<file path="src/rtl/pcm_pkg.sv">
// Shared definitions for the PCM channel loader: register map, FSM states,
// the buffered command record and the register-write table.
package pcm_pkg;

  localparam logic [9:0] REG_TYPE_BASE = 10'h200;
  localparam logic [9:0] REG_KEY_ON    = 10'h214;
  localparam logic [9:0] REG_KEY_OFF   = 10'h215;
  localparam logic [9:0] REG_MASTER    = 10'h22F;
  localparam logic [9:0] CH_STRIDE     = 10'h020;
  localparam int         REGS_WRITES   = 15;

  typedef enum logic [2:0] {
    ST_INIT,
    ST_IDLE,
    ST_KOFF,
    ST_REGS,
    ST_KON,
    ST_GAP
  } state_e;

  typedef struct packed {
    logic [2:0]  ch;
    logic [23:0] pitch;
    logic [7:0]  vol;
    logic [7:0]  rev_vol;
    logic [15:0] rev_dly;
    logic [23:0] loop_addr;
    logic [23:0] start_addr;
    logic [7:0]  wave_type;
    logic        loopen;
    logic        keyon;
    logic        retrig;
  } cmd_t;

  typedef struct packed {
    logic [9:0] addr;
    logic [7:0] data;
  } wr_t;

  function automatic logic [9:0] ch_base(logic [2:0] ch);
    return 10'(ch) * CH_STRIDE;
  endfunction

  // Address/data of the idx-th per-channel register write (0..14).
  function automatic wr_t regs_write(cmd_t c, logic [3:0] idx);
    logic [9:0] b;
    wr_t        w;
    b = ch_base(c.ch);
    w = '{addr: b, data: 8'h00};
    case (idx)
      4'd0:  w = '{addr: b + 10'h000, data: c.pitch[7:0]};
      4'd1:  w = '{addr: b + 10'h001, data: c.pitch[15:8]};
      4'd2:  w = '{addr: b + 10'h002, data: c.pitch[23:16]};
      4'd3:  w = '{addr: b + 10'h003, data: c.vol};
      4'd4:  w = '{addr: b + 10'h004, data: c.rev_vol};
      4'd5:  w = '{addr: b + 10'h006, data: c.rev_dly[7:0]};
      4'd6:  w = '{addr: b + 10'h007, data: c.rev_dly[15:8]};
      4'd7:  w = '{addr: b + 10'h008, data: c.loop_addr[7:0]};
      4'd8:  w = '{addr: b + 10'h009, data: c.loop_addr[15:8]};
      4'd9:  w = '{addr: b + 10'h00A, data: c.loop_addr[23:16]};
      4'd10: w = '{addr: b + 10'h00C, data: c.start_addr[7:0]};
      4'd11: w = '{addr: b + 10'h00D, data: c.start_addr[15:8]};
      4'd12: w = '{addr: b + 10'h00E, data: c.start_addr[23:16]};
      4'd13: w = '{addr: REG_TYPE_BASE + {6'b0, c.ch, 1'b0}, data: c.wave_type};
      4'd14: w = '{addr: REG_TYPE_BASE + {6'b0, c.ch, 1'b1}, data: {7'b0, c.loopen}};
      default: ;
    endcase
    return w;
  endfunction

endpackage

</file>
<file path="src/rtl/pcm_cmd_fifo.sv">
// Command buffer: power-of-two depth FIFO with a combinational head output.
// Pointers carry one extra wrap bit so full and empty are distinguishable.
module pcm_cmd_fifo #(
  parameter int WIDTH = 8,
  parameter int DEPTH = 4
) (
  input  logic             clk,
  input  logic             rst_n,
  input  logic             push_i,
  input  logic [WIDTH-1:0] din_i,
  input  logic             pop_i,
  output logic [WIDTH-1:0] dout_o,
  output logic             empty_o,
  output logic             full_o
);

  localparam int AW = (DEPTH > 1) ? $clog2(DEPTH) : 1;

  logic [WIDTH-1:0] mem_q [DEPTH];
  logic [AW:0]      wr_ptr_q;
  logic [AW:0]      rd_ptr_q;

  assign empty_o = (wr_ptr_q == rd_ptr_q);
  assign full_o  = (wr_ptr_q[AW] != rd_ptr_q[AW]) &&
                   (wr_ptr_q[AW-1:0] == rd_ptr_q[AW-1:0]);
  assign dout_o  = mem_q[rd_ptr_q[AW-1:0]];

  // Storage write on accepted push.
  // NOTE: the data array is deliberately not reset; the pointers alone define validity.
  always_ff @(posedge clk) begin
    if (push_i && !full_o) mem_q[wr_ptr_q[AW-1:0]] <= din_i;
  end

  // Pointer update; push and pop in the same cycle both take effect.
  // NOTE: sequential state uses <= so every register samples pre-edge values.
  always_ff @(posedge clk) begin
    if (!rst_n) begin
      wr_ptr_q <= '0;
      rd_ptr_q <= '0;
    end else begin
      if (push_i && !full_o)  wr_ptr_q <= wr_ptr_q + (AW+1)'(1);
      if (pop_i  && !empty_o) rd_ptr_q <= rd_ptr_q + (AW+1)'(1);
    end
  end

endmodule

</file>
<file path="src/rtl/pcm_ch_loader.sv">
// PCM channel loader: buffers channel-setup commands and replays each one as
// a paced series of single-cycle CPU register writes (key-off, 15 channel
// registers, key-on). All CPU-side outputs and ERR are registered.
module pcm_ch_loader
  import pcm_pkg::*;
#(
  parameter int CH_COUNT   = 8,
  parameter int FIFO_DEPTH = 4,
  parameter int WR_GAP     = 1
) (
  input  logic        CLK,
  input  logic        nRESET,
  input  logic        CMD_VALID,
  output logic        CMD_READY,
  input  logic [2:0]  CMD_CH,
  input  logic [23:0] CMD_PITCH,
  input  logic [7:0]  CMD_VOL,
  input  logic [7:0]  CMD_REV_VOL,
  input  logic [15:0] CMD_REV_DLY,
  input  logic [23:0] CMD_LOOP,
  input  logic [23:0] CMD_START,
  input  logic [7:0]  CMD_TYPE,
  input  logic        CMD_LOOPEN,
  input  logic        CMD_KEYON,
  input  logic        CMD_RETRIG,
  output logic [9:0]  CPU_ADDR,
  output logic [7:0]  CPU_DATA,
  output logic        CPU_WR,
  output logic        BUSY,
  output logic        ERR
);

  localparam int GW = (WR_GAP > 1) ? $clog2(WR_GAP) : 1;

  cmd_t        cmd_in, head, cur_q, step_cmd_d;
  state_e      state_q, ret_q, step_state_d, next_state_d;
  logic [3:0]  widx_q, step_idx_d, next_idx_d;
  logic [GW-1:0] gap_q;
  logic [9:0]  addr_q;
  logic [7:0]  data_q;
  logic        wr_q, err_q;
  logic        fifo_empty, fifo_full, accept, reject, push, pop, issue_d;
  wr_t         wr_d;

  assign cmd_in = '{ch: CMD_CH, pitch: CMD_PITCH, vol: CMD_VOL, rev_vol: CMD_REV_VOL,
                    rev_dly: CMD_REV_DLY, loop_addr: CMD_LOOP, start_addr: CMD_START,
                    wave_type: CMD_TYPE, loopen: CMD_LOOPEN, keyon: CMD_KEYON,
                    retrig: CMD_RETRIG};

  assign CMD_READY = !fifo_full && (state_q != ST_INIT);
  assign accept    = CMD_VALID && CMD_READY;
  assign reject    = accept && (int'(CMD_CH) >= CH_COUNT);
  assign push      = accept && !reject;
  assign pop       = (state_q == ST_IDLE) && !fifo_empty;
  assign BUSY      = (state_q != ST_IDLE) || !fifo_empty;

  assign CPU_ADDR = addr_q;
  assign CPU_DATA = data_q;
  assign CPU_WR   = wr_q;
  assign ERR      = err_q;

  pcm_cmd_fifo #(
    .WIDTH($bits(cmd_t)),
    .DEPTH(FIFO_DEPTH)
  ) u_fifo (
    .clk    (CLK),
    .rst_n  (nRESET),
    .push_i (push),
    .din_i  (cmd_in),
    .pop_i  (pop),
    .dout_o (head),
    .empty_o(fifo_empty),
    .full_o (fifo_full)
  );

  // Select the write to issue this cycle and the step that follows it. IDLE
  // works on the FIFO head so the first strobe lands right after the pop.
  // NOTE: every output gets a default first so no latch is inferred.
  always_comb begin
    step_cmd_d   = (state_q == ST_IDLE) ? head : cur_q;
    step_state_d = state_q;
    step_idx_d   = widx_q;
    if (state_q == ST_IDLE) begin
      step_state_d = head.retrig ? ST_KOFF : ST_REGS;
      step_idx_d   = '0;
    end
    issue_d      = 1'b0;
    wr_d         = '0;
    next_state_d = ST_IDLE;
    next_idx_d   = '0;
    case (step_state_d)
      ST_INIT: begin
        issue_d = 1'b1;
        wr_d    = '{addr: REG_MASTER, data: 8'h01};
      end
      ST_KOFF: begin
        issue_d      = 1'b1;
        wr_d         = '{addr: REG_KEY_OFF, data: 8'b1 << step_cmd_d.ch};
        next_state_d = ST_REGS;
      end
      ST_REGS: begin
        issue_d = 1'b1;
        wr_d    = regs_write(step_cmd_d, step_idx_d);
        if (step_idx_d == 4'(REGS_WRITES - 1)) begin
          next_state_d = step_cmd_d.keyon ? ST_KON : ST_IDLE;
        end else begin
          next_state_d = ST_REGS;
          next_idx_d   = step_idx_d + 4'd1;
        end
      end
      ST_KON: begin
        issue_d = 1'b1;
        wr_d    = '{addr: REG_KEY_ON, data: 8'b1 << step_cmd_d.ch};
      end
      default: ;
    endcase
    if ((state_q == ST_IDLE) && fifo_empty) issue_d = 1'b0;
  end

  // Sequencer FSM with registered CPU strobe, address, data and ERR.
  always_ff @(posedge CLK) begin
    if (!nRESET) begin
      state_q <= ST_INIT;
      ret_q   <= ST_IDLE;
      widx_q  <= '0;
      gap_q   <= '0;
      cur_q   <= '0;
      addr_q  <= '0;
      data_q  <= '0;
      wr_q    <= 1'b0;
      err_q   <= 1'b0;
    end else begin
      wr_q  <= issue_d;
      err_q <= reject;
      if (pop) cur_q <= head;
      if (issue_d) begin
        addr_q <= wr_d.addr;
        data_q <= wr_d.data;
        widx_q <= next_idx_d;
        if (WR_GAP > 0) begin
          state_q <= ST_GAP;
          ret_q   <= next_state_d;
          gap_q   <= GW'(WR_GAP - 1);
        end else begin
          state_q <= next_state_d;
        end
      end else if (state_q == ST_GAP) begin
        if (gap_q == '0) state_q <= ret_q;
        else             gap_q   <= gap_q - GW'(1);
      end
    end
  end

endmodule

</file>
<file path="config.mk">
export PLATFORM = ihp-sg13g2
export DESIGN_NAME = pcm_ch_loader
export DESIGN_NICKNAME = d
export VERILOG_FILES = /design/src/rtl/pcm_pkg.sv /design/src/rtl/pcm_cmd_fifo.sv /design/src/rtl/pcm_ch_loader.sv
export SDC_FILE = /design/constraint.sdc
export NUM_CORES = 1
export LEC_CHECK = 0
export BUFFER_PORTS_ARGS = -buffer_cell sg13g2_buf_2
export CORE_UTILIZATION = 24
export CTS_CLUSTER_DIAMETER = 50
export CTS_CLUSTER_SIZE = 7
export DETAILED_ROUTE_END_ITERATION = 10
export GPL_ROUTABILITY_DRIVEN = 0
export PLACE_DENSITY_LB_ADDON = 0.12
export SKIP_LAST_GASP = 1
export SLEW_MARGIN = 20
export SYNTH_ARGS = -nofsm -noshare
export SYNTH_HDL_FRONTEND = slang
export SYNTH_SLANG_ARGS = --single-unit
</file>
<file path="constraint.sdc">
create_clock -name CLK -period 1.7 [get_ports CLK]
set_clock_uncertainty 0.05 [all_clocks]
set_input_delay 0.085 -clock CLK [delete_from_list [all_inputs] [get_ports CLK]]
set_output_delay 0.085 -clock CLK [all_outputs]
set_load 0.02 [all_outputs]
</file>
-- Word level (Yosys, flattened, before mapping)
Memories as Yosys holds them, arrays and structs flattened. A register that Yosys moved wholly into a read port is not among the register bits.
Index checks and enable logic that the tools add are counted.
- register bits after elaboration: 154
- memory bits (writable): 472
- bits of input ports: 121
- output and inout port bits: 22
- logic and storage cells: 106
- memories: 1
- $add $sub $neg: 18
- equal/unequal tests: 24
- shifts and indexed selects: 1
- multiplexer cells: 21
- bitwise logic cells: 2
- reductions and logical operators: 18
- memories (memory ; depth ; width ; rd ports ; clocked after Yosys merged registers in ; wr ports ; RTL line ; source):
    u_fifo.mem_q ; 4 ; 118 ; 1 ; 1 ; 1 ; pcm_cmd_fifo.sv:19 ; logic [WIDTH-1:0] mem_q [DEPTH];
- operators by type and width (cell ; number):
    18-bit one-hot mux with 15 select lines ; 1
    118-bit 2-to-1 mux ; 1
    18-bit one-hot mux with 4 select lines ; 1
    8-bit by 4-bit adder with 9-bit output (second input constant) ; 6
    4-bit == test (second input constant) ; 7
    8-bit by 3-bit adder with 9-bit output (second input constant) ; 3
    10-bit by 4-bit adder with 10-bit output (first input constant) ; 2
    8-bit by 2-bit adder with 9-bit output (second input constant) ; 2
    3-bit 2-to-1 mux ; 6
    4-bit by 3-bit == test with 1-bit output (second input constant) ; 4
    4-bit 2-to-1 mux ; 3
    8-bit by 1-bit adder with 9-bit output (second input constant) ; 1
    4-bit by 2-bit == test with 1-bit output (second input constant) ; 2
    1-bit by 3-bit left shift with 8-bit output (first input constant) ; 1
    1-bit logical AND ; 7
    3-bit by 1-bit adder with 3-bit output (second input constant) ; 2
    3-bit by 2-bit == test with 1-bit output (second input constant) ; 2
    3-bit == test (second input constant) ; 2
    1-bit 2-to-1 mux ; 6
    3-bit one-hot mux with 2 select lines ; 1
    4-bit by 1-bit adder with 4-bit output (second input constant) ; 1
    4-bit by 1-bit == test with 1-bit output (second input constant) ; 1
    4-bit zero test ; 1
    2-bit 2-to-1 mux ; 2
    16 further kinds ; 19

-- Longest topological paths before layout
Gate-level depths: netlist of run 1.
- depth after elaboration: 8
- mapped depth: 11
- depth with buffers taken out: 6

-- Cells and area by module
A second synthesis of run 1 with hierarchy kept.
- cells, all modules: 2163
- area total of the unflattened synthesis: 53779.6 um^2
- by module, submodules not included (module ; instances ; cells an instance ; area an instance (um^2) ; sequential area each (um^2)):
    pcm_cmd_fifo ; 1 ; 1201 ; 39140.2 ; 23514.6
    pcm_ch_loader ; 1 ; 962 ; 14639.4 ; 7103.4

-- Worst setup path before layout of run 1
OpenSTA, ideal clock, no wires.
- path type: register -> register
- start: register u_fifo.wr_ptr_q[1]
- end: memory u_fifo.mem_q[1][93] (netlist name)
- arrival: 1290 ps
- data required time: 1528 ps
- slack: 238 ps
- cell stages (with the launch flop): 12
- buffers on the path: 5
- path through: dfrbpq_1 -> buf_16 -> xor2_1 -> nor2_2 -> a22oi_1 -> buf_4 -> nand3_1 -> nor2_2 -> buf_8 -> buf_16 -> buf_16 -> mux2_1
- cells in the longest elaborated chain, start to end: 8
- RTL lines (what ; RTL line ; source):
    start: declaration ; pcm_cmd_fifo.sv:20 ; logic [AW:0] wr_ptr_q;
    start signal: assignment ; pcm_cmd_fifo.sv:41 ; if (push_i && !full_o) wr_ptr_q <= wr_ptr_q + (AW+1)'(1);
    2-bit == test ; pcm_cmd_fifo.sv:25 ; (wr_ptr_q[AW-1:0] == rd_ptr_q[AW-1:0]);
    1-bit logical AND ; pcm_cmd_fifo.sv:24 ; assign full_o = (wr_ptr_q[AW] != rd_ptr_q[AW]) &&
    1-bit zero test ; pcm_ch_loader.sv:50 ; assign CMD_READY = !fifo_full && (state_q != ST_INIT);
    1-bit logical AND ; pcm_ch_loader.sv:50 ;
    named net CMD_READY ; pcm_ch_loader.sv:14 ; output logic CMD_READY,
    1-bit logical AND ; pcm_ch_loader.sv:51 ; assign accept = CMD_VALID && CMD_READY;
    1-bit logical AND ; pcm_cmd_fifo.sv:31 ; if (push_i && !full_o) mem_q[wr_ptr_q[AW-1:0]] <= din_i;
    1-bit 2-to-1 mux ; pcm_cmd_fifo.sv:31 ;
    1-bit 2-to-1 mux (not written as such) ; pcm_cmd_fifo.sv:31 ;
    end: declaration ; pcm_cmd_fifo.sv:19 ;
The timed path passes the listed nets, and every way through them passes these cells.

-- Worst setup path after layout of run 1
- start: register widx_q[3]
- end: register addr_q[5], in the netlist CPU_ADDR[5]
- cells in the longest elaborated chain, start to end: 4
- elaborated cells between the ends (all ways): 18
- classes of those cells: eq/ne (14); mux (3); reduce/logical (1)
- RTL lines (what ; RTL line ; source):
    start: declaration ; pcm_ch_loader.sv:37 ; logic [3:0] widx_q, step_idx_d, next_idx_d;
    start signal: assignment ; pcm_ch_loader.sv:139 ; widx_q <= next_idx_d;
    4-bit 2-to-1 mux * ; pcm_ch_loader.sv:83 ; if (state_q == ST_IDLE) begin
    4-bit == test (tied with other cells) ; pcm_pkg.sv:50 ; case (idx)
    18-bit one-hot mux with 15 select lines * ; pcm_pkg.sv:50 ;
    18-bit one-hot mux with 4 select lines * ; pcm_ch_loader.sv:91 ; case (step_state_d)
    end signal: assignment ; pcm_ch_loader.sv:137 ; addr_q <= wr_d.addr;
    end: declaration ; pcm_ch_loader.sv:39 ; logic [9:0] addr_q;
Every way passes the cells marked *; elsewhere a longest branch is shown, timed or not.
A chain may end at the register's enable or synchronous reset.

==> impl_results.md, run 1 <==
- Die X: 507 um
- Share of cells above drive strength 1: 16.0%
- Grt total ovfl: 0
- Max-fanout violation count: 1
- CP startpoint: widx_q[3]$_SDFFE_PN0P_
- Sw Ratio: 18.2%
- Pwr/cell area: 797 nW/um^2
- Power Total: 56000 uW
- Final Core Density: 31.7%
- Die footprint: 257000 um^2
- Commonest non-fill, non-tap cells in the layout: 625 x tiehi, 621 x dfrbpq_1, 620 x mux2_1, 196 x buf_2, 180 x buf_16
- P_int: 45800 uW
- Via-to-Cell Ratio: 5.51
- Crit-path slowest cell: dfrbpq_1
- Final HPWL DP: 90.5 mm
- NumNets Final: 3260
- Crit Path Max Fanout: 8
- N_taps: 0
- Clock power frac: 39.1%
- DRC: 0
- Worst path top cell family by delay: compound AO/OA/AOI/OAI gates
- TritonRoute pass-1 iters: 4
- Headroom to the max-slew limit: 81.6%
- Mapped Cells: 1974
- First-pass GRT wire length: 170 mm
- Cts bufs inserted: 175
- Slew Viols, Final: 0
- Clk Latency, worst-skew pair: 0.40 ns
- CP Capture Point: CPU_ADDR[5]$_SDFFE_PN0P_
- Routed Antenna Nets: 0
- Buf/Inv on CP: 2
- Synthesized area per cell: 27.1 um^2
- Top_reg_cell synth: dfrbpq_1
- Core Area: 221000 um^2
- Final count of hold timing violations: 0
- RSZ-0062 raised after global routing: true
- Period minus WS final: 1.59 ns
- Final Setup Violations: 0
- Worst VDD drop: 30100 uV
- P_sw: 10200 uW
- Final worst path period share: 93.5%
- Seq/Total Area, Yosys: 57.2%
- CP max stage delay: 0.28 ns
- Most frequent CP cell: o21ai_1
- Worst min-delay path class: primary input to register
- Via count: 17681
- Initial Util: 24.2%
- Area growth syn-to-layout: 31.2%
- Initial antenna violation count: 0
- Initial drt markers: 561
- RR Endpoint: CPU_ADDR[5]$_SDFFE_PN0P_
- Worst setup SP type: register
- CP arrival: 1.82 ns
- Yosys warns: 1
- ANT cells: 0
- Post-Syn Area: 53500 um^2
- WL per Instance: 36.6 um
- CP Capture Type: register
- Worst-case clock buffer depth: 4
- Yosys cell types: 38
- Placed Area: 59200 um^2
- Worst setup path class: register to register
- Worst path cell trace: buf_1 -> buf_2 -> and2_1 -> o21ai_1 -> o21ai_1 -> nand2b_1 -> a21oi_1 -> a21o_1
- Seq cells post-synth: 625
- Register-to-register setup slack: 0.11 ns
- GR Util All Layers: 5.92%
- Worst Tran Pin Value: 0.461 ns
- Commonest non-fill, non-tap cell in the layout: tiehi
- Leak: 10.0 uW
- Number of global-route vias before repair: 20364
- Htree depth: 5
- Routed wire length: 118 mm
- FMAX: 0.629 GHz
- CTS Root Cell: buf_16
- Failing checks: fanout limit
- Largest net degree at the start of global routing: 17
- Clk sink count: 625
- Port bufs: 140
- Max Cap Violations: 0
- Sequential fraction of design power: 48.8%
- FP Rows: 124
- Combinational power share: 12.0%
- Final hold slack: 0.211 ns
- Outcome: finished, violations left
- Design Area, Final: 70200 um^2
- TritonCTS clock tree: built
- IO Pins: 143
- Reg-to-Reg Start: widx_q[3]$_SDFFE_PN0P_
- WP depth: 8
- Critical Path RT: 1.93 ns
- Clock transition at path regs: 0.02 ns
- Reg2reg path depth: 8
- Die Y: 507 um
how the worst min path moves through the flow:
| stage | startpoint | end | slack (ns) | cells past startpoint |
|---|---|---|---|---|
| global placement | ret_q[0]$_SDFFE_PN1P_ | ret_q[0]$_SDFFE_PN1P_ | 0.25 | 2 |
| global route | CMD_LOOP[2] | u_fifo.mem_q[1][37]$_DFFE_PP_ | 0.10 | 3 |
| detailed placement | ret_q[0]$_SDFFE_PN1P_ | ret_q[0]$_SDFFE_PN1P_ | 0.25 | 2 |
| floorplan | CMD_PITCH[9] | u_fifo.mem_q[1][100]$_DFFE_PP_ | 0.16 | 1 |
| finish | CMD_VOL[5] | u_fifo.mem_q[0][88]$_DFFE_PP_ | 0.21 | 3 |
| CTS | CMD_LOOP[2] | u_fifo.mem_q[1][37]$_DFFE_PP_ | 0.09 | 3 |
power by group through the flow:
stage	registers [uW]	logic, uW	clock network, uW
5_1_grt	27700	7430	22900
6_report	27300	6740	21900
2_1_floorplan	26800	5150	0
4_1_cts	27400	6900	22200
3_3_place_gp	27400	6600	0
3_5_place_dp	27500	6640	0
synthesized netlist by cell type (11+ instances only):
master    instances  area (um^2)
mux4_1          118         4500
buf_8            44         1040
nor2b_1          19          172
buf_16           23         1040
inv_1            11         59.9
dfrbpq_1        625        30600
and2_1          131         1190
nand2b_1         17          154
buf_2            31          281
buf_4            15          218
o21ai_1          36          327
mux2_1          620        11200
nand3_1          30          272
a21oi_1          29          263
a221oi_1         11          160
buf_1            57          414
nor3_1           17          154
nand2_1          31          225
a22oi_1          26          282
nor2_1           29          210
through the flow:
step	instances	setup TNS (ns)	setup WS [ns]
2_1_floorplan	2599	0	0.238
3_3_place_gp	2825	-7.91	-0.137
3_5_place_dp	2826	-11.50	-0.260
4_1_cts	3197	-0.0275	-0.0275
5_1_grt	3210	-0.177	-0.0405
6_report	3210	0	0.110
what timing repair did:
item                       in CTS  in global routing
setup buffers                   3                 13
hold buffers                  120                  0
pin swaps                       4                  9
resized for setup               3                 33
hold endpoints to repair      488                  0
setup endpoints to repair     139                314
state kept, by name, summed over array words and instances (netlist names), named ones only:
| signal | flops |
|---|---|
| u_fifo.wr_ptr_q | 3 |
| widx_q | 4 |
| cur_q | 117 |
| CPU_ADDR | 9 |
| CPU_WR | 1 |
| ret_q | 3 |
| CPU_DATA | 8 |
| u_fifo.mem_q | 472 |
| state_q | 3 |
| u_fifo.rd_ptr_q | 3 |
metal layers:
| metal | track usage (%) | vias up | wire length, um |
|---|---|---|---|
| Metal4 | 0 | 2 | 845 |
| Metal2 | 13.7 | 7976 | 61400 |
| Metal3 | 10.2 | 77 | 55300 |
| Metal1 | - | 9626 | - |
| Metal5 | 0 | - | 4 |
worst reg2reg max path, stage by stage (launching register included):
cell,delay (ns)
dfrbpq_1,0.28
buf_1,0.21
buf_2,0.15
and2_1,0.17
o21ai_1,0.14
o21ai_1,0.13
nand2b_1,0.10
a21oi_1,0.11
a21o_1,0.13
cell families after synthesis:
| group | share of synthesized area, % |
|---|---|
| other | 0.0271 |
| AO/OA/AOI/OAI | 2.17 |
| flip-flops | 57.2 |
| buffers and inverters | 5.72 |
| XOR/XNOR | 0.271 |
| AND/OR/NAND/NOR | 5.15 |
| multiplexers | 29.4 |
final cells by class:
class                   instances  area [um^2]
fillers                     13942       151000
flip-flops and latches        625        30600
multi-input cells            1165        19800
clock buffers                 189         8310
repair buffers                533         6410
tie cells                     627         4550
clock inverters                59          392
inverters                      12         67.1
Note: power is estimated with default switching activity, not from simulation.
==> run 2: changes to the inputs <==
--- a/config.mk
+++ b/config.mk
@@ -11,6 +11,7 @@
 export CTS_CLUSTER_SIZE = 7
 export DETAILED_ROUTE_END_ITERATION = 10
 export GPL_ROUTABILITY_DRIVEN = 0
+export GPL_TIMING_DRIVEN = 0
 export PLACE_DENSITY_LB_ADDON = 0.12
 export SKIP_LAST_GASP = 1
 export SLEW_MARGIN = 20
==> constraint.sdc (replaced) <==
create_clock -name CLK -period 1.4 [get_ports CLK]
set_clock_uncertainty 0.05 [all_clocks]
set_input_delay 0.07 -clock CLK [delete_from_list [all_inputs] [get_ports CLK]]
set_output_delay 0.07 -clock CLK [all_outputs]
set_load 0.02 [all_outputs]
==> run 2 against run 1 <==
Net effect: the flow finishes with violations (fanout limit, setup timing); count of clock-buffer cells in the layout rose by 12; critical path depth is 7 higher; worst setup slack got worse by 0.42 ns; via count rose by 6.8%; first-iteration DRC count grew 40%; final area up 11%; register-to-register slack lost 0.42 ns; non-clock buffer count up 155.
==> impl_results.md, run 2 (synthesis gave the netlist of run 1 again) <==
- Initial drt markers: 788 (was 561)
- Final count of hold timing violations: 0 (unchanged)
- Routed wire length: 135 mm (was 118 mm)
- Worst-case clock buffer depth: 4 (unchanged)
- Slew Viols, Final: 0 (unchanged)
- DRC: 0 (unchanged)
- IO Pins: 143 (unchanged)
- Design Area, Final: 78100 um^2 (was 70200 um^2)
- GR Util All Layers: 6.71% (was 5.92%)
- Worst setup path class: register to register (unchanged)
- Initial antenna violation count: 0 (unchanged)
- Commonest non-fill, non-tap cell in the layout: tiehi (unchanged)
- Headroom to the max-slew limit: 86.4% (was 81.6%)
- Placed Area: 60200 um^2 (was 59200 um^2)
- Crit Path Max Fanout: 8 (unchanged)
- Largest net degree at the start of global routing: 17 (unchanged)
- FP Rows: 124 (unchanged)
- Core Area: 221000 um^2 (unchanged)
- ANT cells: 0 (unchanged)
- Leak: 9.73 uW (was 10.0 uW)
- Placed cell count: 2862 (was 2826)
- Failing checks: fanout limit, setup timing (was fanout limit)
- Hold Crit Start: CMD_VALID (was CMD_VOL[5])
- Final hold slack: 0.0400 ns (was 0.211 ns)
- Reg-to-Reg Start: state_q[2]$_SDFFE_PN0P_ (was widx_q[3]$_SDFFE_PN0P_)
- Max Cap Violations: 0 (unchanged)
- Via-to-Cell Ratio: 5.58 (was 5.51)
- WL per Instance: 39.8 um (was 36.6 um)
- Final Core Density: 35.3% (was 31.7%)
- Fill count: 13434 (was 13942)
- Max-fanout violation count: 1 (unchanged)
- Final worst slack: -0.308 ns (was 0.110 ns)
- Critical Path RT: 1.63 ns (was 1.93 ns)
- Final Setup Violations: 616 (was 0)
- Final HPWL DP: 102 mm (was 90.5 mm)
- Worst Tran Pin Value: 0.341 ns (was 0.461 ns)
- CP startpoint: state_q[2]$_SDFFE_PN0P_ (was widx_q[3]$_SDFFE_PN0P_)
- Post-Layout Cell Count: 3386 (was 3210)
- CTS Root Cell: buf_16 (unchanged)
- Commonest non-fill, non-tap cells in the layout: 625 x tiehi, 618 x dfrbpq_1, 618 x mux2_1, 325 x buf_16, 177 x buf_2 (was 625 x tiehi, 621 x dfrbpq_1, 620 x mux2_1, 196 x buf_2, 180 x buf_16)
- Worst VDD drop: 17700 uV (was 30100 uV)
- Number of flip-flops in the largest register: 472 (unchanged)
- Clk sink count: 625 (unchanged)
- First-pass GRT wire length: 188 mm (was 170 mm)
- Via count: 18884 (was 17681)
- Final worst path period share: 122% (was 93.5%)
- Clock transition at path regs: 0.02 ns (about the same)
- Cts bufs inserted: 181 (was 175)
- Period minus WS final: 1.71 ns (was 1.59 ns)
- N_taps: 0 (unchanged)
- Worst setup SP type: register (unchanged)
- Die footprint: 257000 um^2 (unchanged)
- Clk Latency, worst-skew pair: 0.41 ns (was 0.40 ns)
- Share of cells above drive strength 1: 21.5% (was 16.0%)
- Die Y: 507 um (unchanged)
- CP arrival: 1.94 ns (was 1.82 ns)
- Number of global-route vias before repair: 20843 (was 20364)
- RSZ-0062 raised after global routing: true (unchanged)
- Die X: 507 um (unchanged)
- CP Capture Type: register (unchanged)
- Power Total: 71000 uW (was 56000 uW)
- Outcome: finished, violations left (unchanged)
- NumNets Final: 3421 (was 3260)
- FMAX: 0.585 GHz (was 0.629 GHz)
- TritonRoute pass-1 iters: 5 (was 4)
- TritonCTS clock tree: built (unchanged)
- Htree depth: 5 (unchanged)
- Routed Antenna Nets: 0 (unchanged)
- Port bufs: 139 (was 140)
- Worst min-delay path class: primary input to register (unchanged)
- Grt total ovfl: 0 (unchanged)
- Area growth syn-to-layout: 46.0% (was 31.2%)
- Initial Util: 24.2% (unchanged)
- Pwr/cell area: 909 nW/um^2 (was 797 nW/um^2)
-- run 2: cell count changes in the layout (fill, tap and decap cells not counted), moves of 3 or more --
cell	previous run	this run
a21oi_1	29	26
a21oi_2	0	3
buf_1	135	111
buf_16	180	325
buf_2	196	177
buf_8	57	124
dfrbpq_1	621	618
dfrbpq_2	4	7
inv_1	39	44
inv_4	4	10
nand2_1	30	25
nand2_2	1	6
-- run 2: worst paths after layout --
| check | endpoint | slack, ns | cells past startpoint |
|---|---|---|---|
| max | u_fifo.mem_q[0][104]$_DFFE_PP_ | -0.31 | 15 |
| min | u_fifo.wr_ptr_q[1]$_SDFFE_PN0P_ | 0.04 | 5 |
| max reg2reg | u_fifo.mem_q[0][104]$_DFFE_PP_ | -0.31 | 15 |
| min reg2reg | ret_q[0]$_SDFFE_PN1P_ | 0.25 | 2 |
-- run 2: worst max-delay path: stages, from the launching register on --
cell      delay [ns]
dfrbpq_1        0.17
buf_2           0.11
inv_2           0.04
buf_4           0.10
a22oi_1         0.12
buf_4           0.15
nand2_2         0.06
buf_1           0.09
nor3_2          0.09
buf_8           0.11
buf_8           0.07
buf_16          0.07
buf_8           0.07
buf_16          0.07
buf_16          0.07
mux2_1          0.15
-- run 2: area by class of cell --
class	instances	area, um^2	area share (%)
buffer	156	3750	4.80
clock buffer	201	8770	11.2
clock inverter	68	470	0.601
inverter	12	67.1	0.0859
multi-input combinational	1165	19900	25.5
sequential	625	30600	39.2
tie	627	4550	5.82
timing repair buffer	532	9980	12.8
-- run 2: power by group --
part	switching (uW)	internal, uW
logic	3520	6290
clock network	7780	20200
registers	1900	31300
-- run 2: metrics by stage --
stage	setup slack [ns]	setup TNS (ns)
6_report	-0.308	-117.57
5_1_grt	-0.458	-194.38
4_1_cts	-0.331	-137.38
3_5_place_dp	-1.61	-408.81
3_3_place_gp	-0.972	-170.55
2_1_floorplan	-0.0320	-4.27
-- run 2: repair_timing --
item / in CTS / in global routing
hold endpoints to repair: 477 / 4
hold buffers: 118 / 1
endpoints found under the setup margin: 619 / 622
pin swaps: 14 / 32
setup buffers: 95 / 78
resized for setup: 356 / 255
-- run 2: metal layers --
| metal | global-route usage [%] | vias to the layer above | routed length, um |
|---|---|---|---|
| Metal3 | 11.1 | 185 | 60600 |
| Metal1 | - | 9991 | - |
| Metal5 | 0 | - | 0 |
| Metal4 | 0.00642 | 0 | 1200 |
| Metal2 | 16.2 | 8708 | 73000 |
==> run 3: changes to the inputs <==
--- a/config.mk
+++ b/config.mk
@@ -13,6 +13,7 @@
 export GPL_ROUTABILITY_DRIVEN = 0
 export GPL_TIMING_DRIVEN = 0
 export PLACE_DENSITY_LB_ADDON = 0.12
+export RECOVER_POWER = 50
 export SKIP_LAST_GASP = 1
 export SLEW_MARGIN = 20
 export SYNTH_ARGS = -nofsm -noshare
==> run 3 against run 2 <==
Net effect: the run still ends with fanout limit, setup timing unresolved; power barely moved; first-iteration DRC count is 0.13% higher; sequential share of layout area hardly changed; clock power about the same; via count hardly changed; hold slack barely moved; flip-flop and latch count stayed put; maximum frequency barely moved; final area about the same.
==> impl_results.md, run 3 (synthesis gave the netlist of run 1 again) <==
- Outcome: finished, violations left (unchanged)
- Routed Antenna Nets: 0 (unchanged)
- Htree depth: 5 (unchanged)
- NumNets Final: 3421 (unchanged)
- First-pass GRT wire length: 188 mm (unchanged)
- Clk sink count: 625 (unchanged)
- Area growth syn-to-layout: 46.0% (about the same)
- Metal4 wire length: 1.34 mm (was 1.20 mm)
- RSZ-0062 raised after global routing: true (unchanged)
- N_taps: 0 (unchanged)
- Number of global-route vias before repair: 20843 (unchanged)
- Period minus WS final: 1.71 ns (about the same)
- Via count: 18879 (was 18884)
- DRC: 0 (unchanged)
- Share of cells above drive strength 1: 21.2% (was 21.5%)
- Max Cap Violations: 0 (unchanged)
- Largest net degree at the start of global routing: 17 (unchanged)
- Critical Path RT: 1.64 ns (was 1.63 ns)
- Leak: 9.73 uW (about the same)
- Initial Util: 24.2% (unchanged)
- Clock transition at path regs: 0.02 ns (about the same)
- TritonRoute pass-1 iters: 4 (was 5)
- Final hold slack: 0.0396 ns (was 0.0400 ns)
- Slew Viols, Final: 0 (unchanged)
- Headroom to the max-slew limit: 87.6% (was 86.4%)
- CP arrival: 1.95 ns (was 1.94 ns)
- Die X: 507 um (unchanged)
- Cts bufs inserted: 181 (unchanged)
- Final Core Density: 35.3% (about the same)
- Commonest non-fill, non-tap cells in the layout: 625 x tiehi, 618 x dfrbpq_1, 618 x mux2_1, 325 x buf_16, 165 x buf_2 (was 625 x tiehi, 618 x dfrbpq_1, 618 x mux2_1, 325 x buf_16, 177 x buf_2)
- Setup TNS: -117.51 ns (was -117.57 ns)
- Failing checks: fanout limit, setup timing (unchanged)
- Worst setup path class: register to register (unchanged)
- GR Util All Layers: 6.71% (unchanged)
- Final worst slack: -0.308 ns (about the same)
- Worst setup SP type: register (unchanged)
- Final HPWL DP: 102 mm (unchanged)
- Final count of hold timing violations: 0 (unchanged)
- Final Setup Violations: 616 (unchanged)
- Design Area, Final: 78100 um^2 (about the same)
- Crit Path Max Fanout: 8 (unchanged)
- Die footprint: 257000 um^2 (unchanged)
- Fill count: 13436 (was 13434)
- Core Area: 221000 um^2 (unchanged)
- WL per Instance: 39.8 um (about the same)
- Worst min-delay path class: primary input to register (unchanged)
- Die Y: 507 um (unchanged)
- Worst VDD drop: 17700 uV (about the same)
- TritonCTS clock tree: built (unchanged)
- Wire length on Metal3: 60.6 mm (about the same)
- Grt total ovfl: 0 (unchanged)
- Clk Latency, worst-skew pair: 0.41 ns (about the same)
- ANT cells: 0 (unchanged)
- FMAX: 0.586 GHz (was 0.585 GHz)
- Final worst path period share: 122% (about the same)
- Initial drt markers: 789 (was 788)
- FP Rows: 124 (unchanged)
- Post-Layout Cell Count: 3386 (unchanged)
- Placed cell count: 2862 (unchanged)
- Commonest non-fill, non-tap cell in the layout: tiehi (unchanged)
- IO Pins: 143 (unchanged)
- Pwr/cell area: 909 nW/um^2 (about the same)
- Worst Tran Pin Value: 0.310 ns (was 0.341 ns)
- Worst-case clock buffer depth: 4 (unchanged)
- CTS Root Cell: buf_16 (unchanged)
- Max-fanout violation count: 1 (unchanged)
- Initial antenna violation count: 0 (unchanged)
- Via-to-Cell Ratio: 5.58 (about the same)
- Placed Area: 60200 um^2 (unchanged)
- CP Capture Type: register (unchanged)
- Number of flip-flops in the largest register: 472 (unchanged)
- DRT Metal2 WL: 72.8 mm (was 73.0 mm)
- Port bufs: 139 (unchanged)
- Routed wire length: 135 mm (about the same)
-- run 3: final cells by class --
cell class / count / area [um^2] / area share (%)
buffer: 156 / 3750 / 4.81
clock buffer: 201 / 8770 / 11.2
clock inverter: 68 / 470 / 0.602
inverter: 12 / 67.1 / 0.0860
multi-input combinational: 1165 / 19900 / 25.5
sequential: 625 / 30600 / 39.2
tie: 627 / 4550 / 5.83
timing repair buffer: 532 / 9960 / 12.7
-- run 3: worst max-delay path, stage by stage (launching register included) --
cell and delay (ns):
dfrbpq_1 0.17, buf_2 0.11, inv_2 0.04, buf_4 0.10, a22oi_1 0.12, buf_4 0.15, nand2_2 0.06, buf_1 0.09
nor3_2 0.09, buf_8 0.11, buf_8 0.07, buf_16 0.07, buf_16 0.07, buf_16 0.07, buf_16 0.07, mux2_1 0.16
-- run 3: worst paths after layout --
check	start	end	slack (ns)	depth (start not counted)
setup / recovery	state_q[2]$_SDFFE_PN0P_	u_fifo.mem_q[0][116]$_DFFE_PP_	-0.31	15
hold / removal	CMD_VALID	u_fifo.wr_ptr_q[1]$_SDFFE_PN0P_	0.04	5
setup reg to reg	state_q[2]$_SDFFE_PN0P_	u_fifo.mem_q[0][116]$_DFFE_PP_	-0.31	15
hold reg to reg	ret_q[0]$_SDFFE_PN1P_	ret_q[0]$_SDFFE_PN1P_	0.25	2
-- run 3: power by group --
group / total (uW) / switching [uW] / internal [uW]
sequential: 33200 / 1900 / 31300
combinational: 9800 / 3520 / 6280
clock: 28000 / 7780 / 20200
-- run 3: repair_timing --
action,4_1_cts,5_1_grt
setup endpoints to repair,619,622
hold buffers,118,1
resized for setup,356,255
pin swaps,14,32
hold endpoints to repair,477,4
setup buffers,95,78
-- run 3: through the flow --
stage	total power, uW	setup WS (ns)
after global routing	73500	-0.458
final	71000	-0.308
after floorplan	38800	-0.0320
after detailed placement	41900	-1.61
after global placement	41400	-0.972
after CTS	71100	-0.331
-- run 3: metal layers --
metal   up-vias  global-route usage (%)  share of wire (%)
Metal1     9993                       -                  -
Metal2     8682                    16.2                 54
Metal3      204                    11.1                 45
Metal4        0                 0.00642               0.99
Metal5        -                       0                  0
